## src/rtl/bomb_pkg.sv

```systemverilog
// rtl/bomb_pkg.sv - shared bomb-game types, widths and default time constants
package bomb_pkg;

    localparam int CODE_W = 5;
    localparam int SECS_W = 5;

    localparam int DEF_TICK_DIV    = 50_000_000;
    localparam int DEF_SHOW_SEC    = 5;
    localparam int DEF_COUNT_SEC   = 20;
    localparam int DEF_RESULT_SEC  = 3;
    localparam int DEF_MAX_TRIES   = 3;
    localparam int DEF_PENALTY_SEC = 4;

    typedef enum logic [2:0] {
        ST_IDLE,
        ST_SHOW,
        ST_COUNT,
        ST_FAIL,
        ST_SUCCESS,
        ST_RESTART
    } round_state_t;

    // Countdown subtraction that stops at zero instead of wrapping.
    function automatic logic [SECS_W-1:0] sat_sub(input logic [SECS_W-1:0] a,
                                                  input logic [SECS_W:0]   b);
        if (b >= {1'b0, a})
            return '0;
        else
            return a - b[SECS_W-1:0];
    endfunction

endpackage

```

## src/rtl/sec_tick.sv

```systemverilog
// rtl/sec_tick.sv - one-second tick divider; clr restarts the second on the same cycle
module sec_tick #(
    parameter int TICK_DIV = 50_000_000
) (
    input  logic clk,
    input  logic rst_p,
    input  logic clr,
    output logic tick
);

    localparam int W = (TICK_DIV > 1) ? $clog2(TICK_DIV) : 1;
    localparam logic [W-1:0] LAST = W'(TICK_DIV - 1);

    logic [W-1:0] cnt;
    logic [W-1:0] cnt_eff;

    // clr makes the current cycle count as zero, so a new state always gets a full second.
    assign cnt_eff = clr ? '0 : cnt;
    assign tick    = (cnt_eff == LAST);

    always_ff @(posedge clk) begin
        if (rst_p)
            cnt <= '0;
        else if (tick)
            cnt <= '0;
        else
            cnt <= cnt_eff + W'(1);
    end

endmodule

```

## src/rtl/defuse_round_fsm.sv

```systemverilog
// rtl/defuse_round_fsm.sv - one defusal round (show, countdown, guesses, result); option LOCKOUT_PENALTY_EN
module defuse_round_fsm
    import bomb_pkg::*;
#(
    parameter int TICK_DIV    = DEF_TICK_DIV,
    parameter int SHOW_SEC    = DEF_SHOW_SEC,
    parameter int COUNT_SEC   = DEF_COUNT_SEC,
    parameter int RESULT_SEC  = DEF_RESULT_SEC,
    parameter int MAX_TRIES   = DEF_MAX_TRIES,
    parameter int PENALTY_SEC = DEF_PENALTY_SEC
) (
    input  logic              clk,
    input  logic              rst_p,
    input  logic              showing,
    input  logic [CODE_W-1:0] random,
    input  logic              start,
    input  logic              startInput,
    input  logic [CODE_W-1:0] code_in,
    input  logic              code_valid,
    output logic              endOfShow,
    output logic              infail,
    output logic              insuccess,
    output logic              repeatRst,
    output logic [SECS_W-1:0] secs_left,
    output logic [1:0]        tries_left
);

    typedef logic [SECS_W:0] amt_t;

    localparam logic [7:0]        SHOW_LAST   = 8'(SHOW_SEC - 1);
    localparam logic [7:0]        RESULT_LAST = 8'(RESULT_SEC - 1);
    localparam logic [SECS_W-1:0] COUNT_INIT  = SECS_W'(COUNT_SEC);
    localparam logic [1:0]        TRIES_INIT  = 2'(MAX_TRIES);
    localparam amt_t              PEN_AMT     = amt_t'(PENALTY_SEC);
`ifdef LOCKOUT_PENALTY_EN
    localparam bit                PEN_EN      = 1'b1;
`else
    localparam bit                PEN_EN      = 1'b0;
`endif

    round_state_t      state;
    round_state_t      state_d1;
    logic [CODE_W-1:0] code;
    logic [7:0]        sec_cnt;
    logic              tick;
    logic              entered;

    assign entered = (state != state_d1);

    sec_tick #(
        .TICK_DIV (TICK_DIV)
    ) u_sec_tick (
        .clk   (clk),
        .rst_p (rst_p),
        .clr   (entered),
        .tick  (tick)
    );

    logic              hit;
    logic              miss;
    amt_t              dec_amt;
    logic [SECS_W-1:0] secs_next;
    logic [1:0]        tries_next;

    always_comb begin
        hit        = code_valid && startInput && (code_in == code);
        miss       = code_valid && startInput && (code_in != code);
        dec_amt    = amt_t'(tick && start) + ((miss && PEN_EN) ? PEN_AMT : amt_t'(0));
        secs_next  = sat_sub(secs_left, dec_amt);
        tries_next = miss ? (tries_left - 2'd1) : tries_left;
    end

    always_ff @(posedge clk) begin
        if (rst_p) begin
            state      <= ST_IDLE;
            state_d1   <= ST_IDLE;
            code       <= '0;
            sec_cnt    <= '0;
            endOfShow  <= 1'b0;
            infail     <= 1'b0;
            insuccess  <= 1'b0;
            repeatRst  <= 1'b0;
            secs_left  <= '0;
            tries_left <= '0;
        end else begin
            state_d1  <= state;
            repeatRst <= 1'b0;
            if (state != ST_IDLE && !showing) begin
                state      <= ST_IDLE;
                sec_cnt    <= '0;
                endOfShow  <= 1'b0;
                infail     <= 1'b0;
                insuccess  <= 1'b0;
                secs_left  <= '0;
                tries_left <= '0;
            end else begin
                case (state)
                    ST_IDLE: begin
                        if (showing) begin
                            state      <= ST_SHOW;
                            code       <= random;
                            tries_left <= TRIES_INIT;
                            secs_left  <= COUNT_INIT;
                            sec_cnt    <= '0;
                        end
                    end
                    ST_SHOW: begin
                        if (tick) begin
                            if (sec_cnt == SHOW_LAST) begin
                                state     <= ST_COUNT;
                                endOfShow <= 1'b1;
                                sec_cnt   <= '0;
                            end else begin
                                sec_cnt <= sec_cnt + 8'd1;
                            end
                        end
                    end
                    ST_COUNT: begin
                        // A correct guess beats a simultaneous final tick; secs_left freezes as-is.
                        if (hit) begin
                            state     <= ST_SUCCESS;
                            insuccess <= 1'b1;
                            sec_cnt   <= '0;
                        end else begin
                            secs_left  <= secs_next;
                            tries_left <= tries_next;
                            if (secs_next == '0 || (miss && tries_next == 2'd0)) begin
                                state   <= ST_FAIL;
                                infail  <= 1'b1;
                                sec_cnt <= '0;
                            end
                        end
                    end
                    ST_FAIL, ST_SUCCESS: begin
                        if (tick) begin
                            if (sec_cnt == RESULT_LAST) begin
                                state     <= ST_RESTART;
                                repeatRst <= 1'b1;
                                endOfShow <= 1'b0;
                                infail    <= 1'b0;
                                insuccess <= 1'b0;
                                sec_cnt   <= '0;
                            end else begin
                                sec_cnt <= sec_cnt + 8'd1;
                            end
                        end
                    end
                    ST_RESTART: begin
                        state <= ST_IDLE;
                    end
                    default: begin
                        state <= ST_IDLE;
                    end
                endcase
            end
        end
    end

endmodule
```

## config.mk

```make
export PLATFORM = ihp-sg13g2
export DESIGN_NAME = defuse_round_fsm
export DESIGN_NICKNAME = d
export VERILOG_FILES = /design/src/rtl/bomb_pkg.sv /design/src/rtl/sec_tick.sv /design/src/rtl/defuse_round_fsm.sv
export SDC_FILE = /design/constraint.sdc
export NUM_CORES = 1
export LEC_CHECK = 0
export BUFFER_PORTS_ARGS = -buffer_cell sg13g2_buf_2
export CORE_UTILIZATION = 60
export CTS_CLUSTER_DIAMETER = 80
export DETAILED_ROUTE_END_ITERATION = 16
export GPL_ROUTABILITY_DRIVEN = 0
export MAX_ROUTING_LAYER = Metal4
export PLACE_DENSITY = 0.82
export SLEW_MARGIN = 15
export SYNTH_ARGS = -nofsm -noshare
export SYNTH_HDL_FRONTEND = slang
export SYNTH_SLANG_ARGS = --single-unit
```

## constraint.sdc

```tcl
create_clock -name clk -period 1.73 [get_ports clk]
set_input_delay 0.519 -clock clk [delete_from_list [all_inputs] [get_ports clk]]
set_output_delay 0.519 -clock clk [all_outputs]
set_load 0.05 [all_outputs]
```

### After elaboration in Yosys (flattened, before gate mapping)

Cells that the tools add are included.
W data, S select, Z words.

* flip-flop bits (word level): 56
* bits of input ports: 16
* output and inout port bits: 11
* word-level logic and storage cells: 101

* $add $sub $neg: 4
* order comparisons: 1
* eq/ne operators: 19
* muxes and demuxes: 36
* bitwise operators: 3
* reductions and logical operators: 27

Operator list (count)
* $mux W8: 7
* $pmux W8 S4: 1
* $add A26 B1 Y26 const B: 1
* $eq A26 B26 Y1 const B: 1
* $mux W26: 1
* $mux W3: 7
* $ne A2 B2 Y1 const B: 8
* $mux W5: 3
* $reduce_and A5 Y1: 3
* $pmux W3 S4: 1
* $pmux W5 S2: 1
* $add A8 B1 Y8 const B: 1
* $eq A8 B2 Y1 const B: 1
* $eq A8 B3 Y1 const B: 1
* $mux W1: 8
* $eq A3 B2 Y1 const B: 2
* $logic_and A1 B1 Y1: 6
* $mux W2: 3
* $pmux W1 S2: 3
* $reduce_and A3 Y1: 2
* $reduce_and A6 Y1: 1
* $reduce_bool A2 Y1: 3
* $reduce_or A2 Y1: 3
* $eq A5 B5 Y1: 1
* 19 further kinds: 21

### Longest topological paths before layout

Gate-level depths: netlist (run 1).

* depth after elaboration: 11
* mapped depth: 9
* mapped depth without buffers: 7

### Cells and area by module

A second synthesis (run 1) with hierarchy kept.

* cell total of the unflattened synthesis: 389
* area total of the unflattened synthesis: 5947.5 um^2

By module, submodules not included
* defuse_round_fsm: times used 1, cells an instance 248, area an instance 3525.2 um^2
* sec_tick: times used 1, cells an instance 141, area an instance 2422.2 um^2

### Worst setup path after synthesis (run 1)

OpenSTA, ideal clock, no wires.

* path kind: input-to-reg
* start point: input code_in[0]
* end point: register sec_cnt[3]
* arrival time: 1482 ps
* setup slack: 110 ps
* stages on the path: 7
* path buffers: 0
* cell sequence: xnor2_1 > nand3_1 > o21ai_1 > o21ai_1 > a221oi_1 > nor2_2 > a221oi_1

* longest elaborated chain between the ends: 8
* elaborated cells on any way between the ends: 12

Ends and longest elaborated chain
* from (decl): line defuse_round_fsm.sv:18 `input logic [CODE_W-1:0] code_in,`
* $ne A5 B5 Y1: line defuse_round_fsm.sv:67 `miss = code_valid && startInput && (code_in != code);`
* $logic_and A1 B1 Y1: line defuse_round_fsm.sv:67
* $mux W2: line defuse_round_fsm.sv:70 `tries_next = miss ? (tries_left - 2'd1) : tries_left;`
* $logic_not A2 Y1: line defuse_round_fsm.sv:127 `if (secs_next == '0 || (miss && tries_next == 2'd0)) begin`
* $logic_and A1 B1 Y1: line defuse_round_fsm.sv:127
* $logic_or A1 B1 Y1: line defuse_round_fsm.sv:127
* $ne A3 B3 Y1 (no source line)
* $reduce_and A5 Y1 (no source line)
* to (signal assigned): line defuse_round_fsm.sv:114 `sec_cnt <= sec_cnt + 8'd1;`
* to (signal assigned): line defuse_round_fsm.sv:144 `sec_cnt <= sec_cnt + 8'd1;`
* to (decl): line defuse_round_fsm.sv:44 `logic [7:0] sec_cnt;`

Parallel ways exist; a longest one is shown, timed or not.
A chain may end at the register's enable or synchronous reset.

### Worst setup path in the final report (run 1)

* start point: register u_sec_tick.cnt[3]
* end point: register u_sec_tick.cnt[23]

* longest elaborated chain between the ends: 3
* elaborated cells on any way between the ends: 4

Ends and longest elaborated chain
* from (decl): line sec_tick.sv:14 `logic [W-1:0] cnt;`
* from (signal assigned): line sec_tick.sv:27 `cnt <= cnt_eff + W'(1);`
* $mux W26 *: line sec_tick.sv:18 `assign cnt_eff = clr ? '0 : cnt;`
* parallel branches: the longest is 2 deep, another holds $add A26 B1 Y26

Mark *: on every way between the ends.

==> impl_metrics.json, run 1 <==
{
  "synth_comb_area_leader": "simple AND/OR/NAND/NOR gates",
  "fin_util": 0.729,
  "synthesis.area_mm2": 0.00588,
  "grt_overflow": 0,
  "place_inst": 478,
  "fmax_mhz": 624,
  "num_antenna_cells": 0,
  "regToRegEndpoint": "u_sec_tick.cnt[23]",
  "tapCellCount": 0,
  "synth_seq_cells": 56,
  "insertion_delay_ns": 0.23,
  "min_period_over_period": 0.927,
  "floorplan.initialDensity": 0.632,
  "power_density_mw_per_mm2": 471,
  "drc_errors": 0,
  "synth.distinct_cells": 33,
  "min-delay-path-class": "reg2reg",
  "wl_per_cell_um": 20.5,
  "grt_use_total": 0.111,
  "cts.clk_slew.worst_paths_ns": 0.05,
  "synth_area_per_cell_um2": 15.3,
  "tightest_slew_ns": 0.284,
  "crit_arrival_ns": 1.72,
  "status": "finished clean",
  "grt_pass1_wl_um": 16400,
  "crit_cells": 8,
  "slowest_delay_ns": 0.23,
  "syn-instance-count": 385,
  "synth_compound_area_frac": 0.120,
  "synthXorXnorAreaFrac": 0.0815,
  "ios": 27,
  "hpwl_um": 7760,
  "rows": 25,
  "antenna_found_initial": 0,
  "r2r_cells": 8,
  "drtAntennaViolNets": 0,
  "peakVddDrop_v": 0.00552,
  "drtIter0Drc": 237,
  "firstDrtPassIters": 4,
  "min_period_ns": 1.60,
  "postCtsHoldBufs": 0,
  "placement.io_buffers": 26,
  "clkSinkCount": 56,
  "ys_seq_area_frac": 0.467,
  "setup_tns_ns": 0,
  "final_max_slew_viol_count": 0,
  "metal3_length_um": 3960,
  "htree_levels": 3,
  "finalPower_mw": 3.19,
  "yosys.area_share.simple": 0.283,
  "cts-root-buf": "buf_4",
  "r2r_start": "u_sec_tick.cnt[3]",
  "cts-buffers-inserted": 9,
  "grt_max_degree": 9,
  "worstSetupEndpointType": "flip-flop",
  "layout.cells.most_common_list": "tiehi, nor2_1, dfrbpq_1",
  "yosysWarnings": 1,
  "finClkSkew_ns": 0.00620,
  "hold_slack_ns": 0.314,
  "crit_type": "reg2reg",
  "crit_chain": "nand4_1 -> buf_1 -> nor4_2 -> and4_1 -> and3_1 -> nand4_1 -> xor2_1 -> nor2_1",
  "fin_cells": 490,
  "final_nets": 508,
  "hp-start": "code[2]",
  "area_growth_pct": 15.4,
  "dieArea_mm2": 0.0179,
  "drv_fanout": 0,
  "relSlewSlack": 0.887,
  "die_y_um": 134,
  "layout-drive-gt1-share": 0.114,
  "die_x_um": 134,
  "maxCapViolCount": 0,
  "whs_endpoint": "code[2]",
  "muxShareOfSynthArea": 0.00618,
  "hold_depth": 2,
  "core_mm2": 0.00930,
  "start_kind": "flip-flop",
  "clk_path_buf_depth": 2,
  "synth_ff_type": "dfrbpq_1",
  "vias_per_cell": 5.88,
  "r2r_slack_ns": 0.13,
  "final_hold_viol_count": 0,
  "wl_metal2_um": 5550,
  "routed_wl_um": 10000,
  "setup_viol": 0,
  "cts_tree": "built",
  "path_buf_inv": 1,
  "num_vias": 2879,
  "path_max_fanout": 6,
  "leakage_nw": 182,
  "wl_metal4_um": 511,
  "crit_family": "simple AND/OR/NAND/NOR gates",
  "critical_path.slowest_cell": "and3_1",
  "crit_top_cell": "nand4_1",
  "grt_pass1_vias": 2783,
  "final_common_cell": "tiehi",
  "required_ns": 1.84
}
[synth_stat cells, drive strengths merged (5+ instances only)]
library cell  instances  area share
a221oi                8       0.020
nand2                43       0.054
and2                 13       0.020
nor4                  5       0.011
o21ai                27       0.042
dfrbpq               56        0.47
nor3                 14       0.024
xnor2                17       0.042
xor2                 16       0.040
nand3                17       0.026
nor2                 55       0.069
a21oi                31       0.048
or2                   5      0.0077
nor2b                 6      0.0093
inv                  19       0.018
buf                  15       0.024
nand4                12       0.022
[layer usage]
layer,up-vias,share of wire,GRT usage
Metal5,-,0,-
Metal4,0,0.051,0.00236
Metal3,83,0.40,0.109
Metal2,1280,0.55,0.222
Metal1,1516,-,-
[cell type report]
cell class              instances  area, µm²
fillers                       455       2520
repair buffers                 56        461
tie cells                      56        406
inverters                      19        103
flip-flops and latches         56       2750
clock buffers                   9        131
multi-input cells             294       2920
[worst max path at each step]
| stage | slack, ns | to | from |
|---|---|---|---|
| 6_report | 0.13 | u_sec_tick.cnt[23] | u_sec_tick.cnt[3] |
| 4_1_cts | 0.04 | insuccess | u_sec_tick.cnt[21] |
| 5_1_grt | -0.01 | sec_cnt[2] | u_sec_tick.cnt[22] |
| 3_3_place_gp | 0.06 | sec_cnt[7] | code_in[0] |
| 3_5_place_dp | 0.03 | sec_cnt[4] | code_in[0] |
| 2_1_floorplan | 0.11 | sec_cnt[3] | code_in[0] |
[flip-flops by register name (all words and copies together), names as in the netlist, 2 cells and up]
signal          cells
u_sec_tick.cnt     26
sec_cnt             8
code                5
secs_left           5
state               3
state_d1            3
tries_left          2
[power by group]
group          switching [mW]  internal [mW]  total (mW)
Combinational           0.540          0.266       0.806
Clock                   0.265          0.192       0.458
Sequential             0.0509           1.88        1.93
Total                   0.856           2.34        3.19
[repair_timing]
item,in CTS,in global routing
endpoints found under the setup margin,0,24
gates resized for setup,0,12
setup buffers,0,3
[stage by stage]
step / setup WS [ns] / instance area [µm²]
floorplan: 0.110 / 6270
global placement: 0.0618 / 6570
detailed placement: 0.0253 / 6570
CTS: 0.0431 / 6700
global route: -0.0106 / 6780
finish: 0.126 / 6780
[tightest hold or removal path: cells and delay by family, from the launching register on]
kind	cells	cell delay [ns]
flip-flops	1	0.19
AO/OA/AOI/OAI	1	0.05
AND/OR/NAND/NOR	1	0.04
[cell families after synthesis]
| logic type | after synthesis |
|---|---|
| other cells | 1 |
| flops | 56 |
| simple gates | 188 |
| mux | 2 |
| buf+inv | 34 |
| xor+xnor | 33 |
| compound gates | 71 |
Power figures use the tool's default switching activity.
==> run 2, diff against run 1 <==
--- a/config.mk
+++ b/config.mk
@@ -11,7 +11,7 @@
 export DETAILED_ROUTE_END_ITERATION = 16
 export GPL_ROUTABILITY_DRIVEN = 0
 export MAX_ROUTING_LAYER = Metal4
-export PLACE_DENSITY = 0.82
+export PLACE_DENSITY = 0.92
 export SLEW_MARGIN = 15
 export SYNTH_ARGS = -nofsm -noshare
 export SYNTH_HDL_FRONTEND = slang
==> run 2 against run 1 <==
Clock power about the same. Worst setup slack got worse by 0.082 ns. First-iteration DRC count decreased by 21%. Power down 0.61%. Sequential cell count unchanged. Register-to-register slack got worse by 0.08 ns. Critical path depth unchanged. Die area did not move. Largest cell class unchanged.
==> impl_metrics.json, run 2 (same netlist as run 1, synthesis figures left out) <==
{
  "grt_overflow": 0,
  "top_regs": "u_sec_tick.cnt x26, sec_cnt x8",
  "floorplan.initialDensity": 0.632,
  "crit_chain": "nand4_1 -> nor3_2 -> buf_1 -> and4_1 -> a21oi_1 -> nor3_1 -> nor2b_1 -> o21ai_1",
  "start_kind": "flip-flop",
  "insertion_delay_ns": 0.23,
  "metal3_length_um": 3950,
  "final_max_slew_viol_count": 0,
  "cts_tree": "built",
  "htree_levels": 3,
  "die_y_um": 134,
  "crit_family": "simple AND/OR/NAND/NOR gates",
  "wl_metal2_um": 5830,
  "crit_type": "reg2reg",
  "tapCellCount": 0,
  "relSlewSlack": 0.865,
  "clk_path_buf_depth": 2,
  "ios": 27,
  "postCtsHoldBufs": 0,
  "hp-start": "code[1]",
  "largest-register": "u_sec_tick.cnt",
  "antenna_found_initial": 0,
  "r2r_start": "u_sec_tick.cnt[2]",
  "finClkSkew_ns": 0.00752,
  "area_growth_pct": 14.8,
  "routed_wl_um": 10200,
  "crit_arrival_ns": 1.80,
  "hpwl_um": 8000,
  "peakVddDrop_v": 0.00652,
  "required_ns": 1.85,
  "layout.cells.most_common_list": "tiehi, nor2_1, dfrbpq_1",
  "seqCellArea_mm2": 0.00275,
  "final_hold_viol_count": 0,
  "highest_layer": "Metal4",
  "path_buf_inv": 1,
  "num_antenna_cells": 0,
  "layout-drive-gt1-share": 0.100,
  "slowest_delay_ns": 0.32,
  "dieArea_mm2": 0.0179,
  "cts-buffers-inserted": 9,
  "fin_cells": 489,
  "fin_util": 0.725,
  "drtIter0Drc": 188,
  "rows": 25,
  "multi_input_area_mm2": 0.00290,
  "path_max_fanout": 5,
  "drc_errors": 0,
  "die_x_um": 134,
  "grt_use_total": 0.112,
  "wl_metal4_um": 452,
  "tightest_slew_ns": 0.338,
  "worstSetupEndpointType": "flip-flop",
  "grt_pass1_vias": 2836,
  "grt_max_degree": 9,
  "power_density_mw_per_mm2": 471,
  "maxCapViolCount": 0,
  "cts-root-buf": "buf_4",
  "critical_path.slowest_cell": "nor3_1",
  "clkSinkCount": 56,
  "final_common_cell": "tiehi",
  "status": "finished clean",
  "cp-startpoint": "u_sec_tick.cnt[2]",
  "cts.clk_slew.worst_paths_ns": 0.05,
  "drtAntennaViolNets": 0,
  "rsz0062_at_grt": "true",
  "final_nets": 507,
  "placement.io_buffers": 26,
  "min_period_over_period": 0.974,
  "hold_slack_ns": 0.313,
  "leakage_nw": 192,
  "drv_fanout": 0,
  "fmax_mhz": 593,
  "core_mm2": 0.00930,
  "final.fill_count": 411,
  "place_inst": 476,
  "firstDrtPassIters": 4,
  "setup_viol": 0,
  "vias_per_cell": 5.86,
  "grt_pass1_wl_um": 16800,
  "wl_per_cell_um": 20.9,
  "min-delay-path-class": "reg2reg",
  "num_vias": 2866,
  "largest_register_ffs": 26,
  "min_period_ns": 1.69
}
-- run 2: cell types whose count changed in the layout (fill, tap and decap cells not counted), sizes merged --
cell and change:
buf -1
-- run 2: per-stage QoR --
stage / setup TNS [ns] / power [mW] / setup slack (ns) / area [µm²]
floorplan: 0 / 2.51 / 0.110 / 6270
global placement: 0 / 2.69 / 0.0588 / 6550
detailed placement: -0.0531 / 2.72 / -0.0301 / 6550
CTS: 0 / 3.16 / 0.0284 / 6680
finish: 0 / 3.18 / 0.0447 / 6750
global route: -0.185 / 3.31 / -0.0413 / 6750
-- run 2: worst paths after layout --
path               to  slack [ns]  cells past startpoint
max          state[0]        0.04                      8
min           code[1]        0.31                      2
max reg2reg  state[0]        0.04                      8
min reg2reg   code[1]        0.31                      2
-- run 2: final cells by class --
class / instances / share of cell area
flip-flops and latches: 56 / 0.407
tie cells: 56 / 0.0602
multi-input cells: 294 / 0.430
repair buffers: 55 / 0.0675
clock buffers: 9 / 0.0194
inverters: 19 / 0.0153
-- run 2: power breakdown --
part | internal, mW | switching, mW
logic | 0.252 | 0.522
registers | 1.88 | 0.0634
clock network | 0.192 | 0.264
total | 2.33 | 0.850
-- run 2: per-layer routing --
| metal | global-route usage | up-vias |
|---|---|---|
| Metal5 | - | - |
| Metal4 | 0 | 0 |
| Metal3 | 0.113 | 94 |
| Metal2 | 0.224 | 1259 |
| Metal1 | - | 1513 |
-- run 2: worst reg2reg max path, stage delays in order (launching register included) --
cell      delay [ns]
dfrbpq_1        0.23
nand4_1         0.15
nor3_2          0.14
buf_1           0.13
and4_1          0.22
a21oi_1         0.12
nor3_1          0.32
nor2b_1         0.19
o21ai_1         0.07
-- run 2: repair_timing --
| item | CTS | global route |
|---|---|---|
| resized for setup | 0 | 8 |
| setup buffers | 0 | 4 |
| setup endpoints to repair | 0 | 19 |
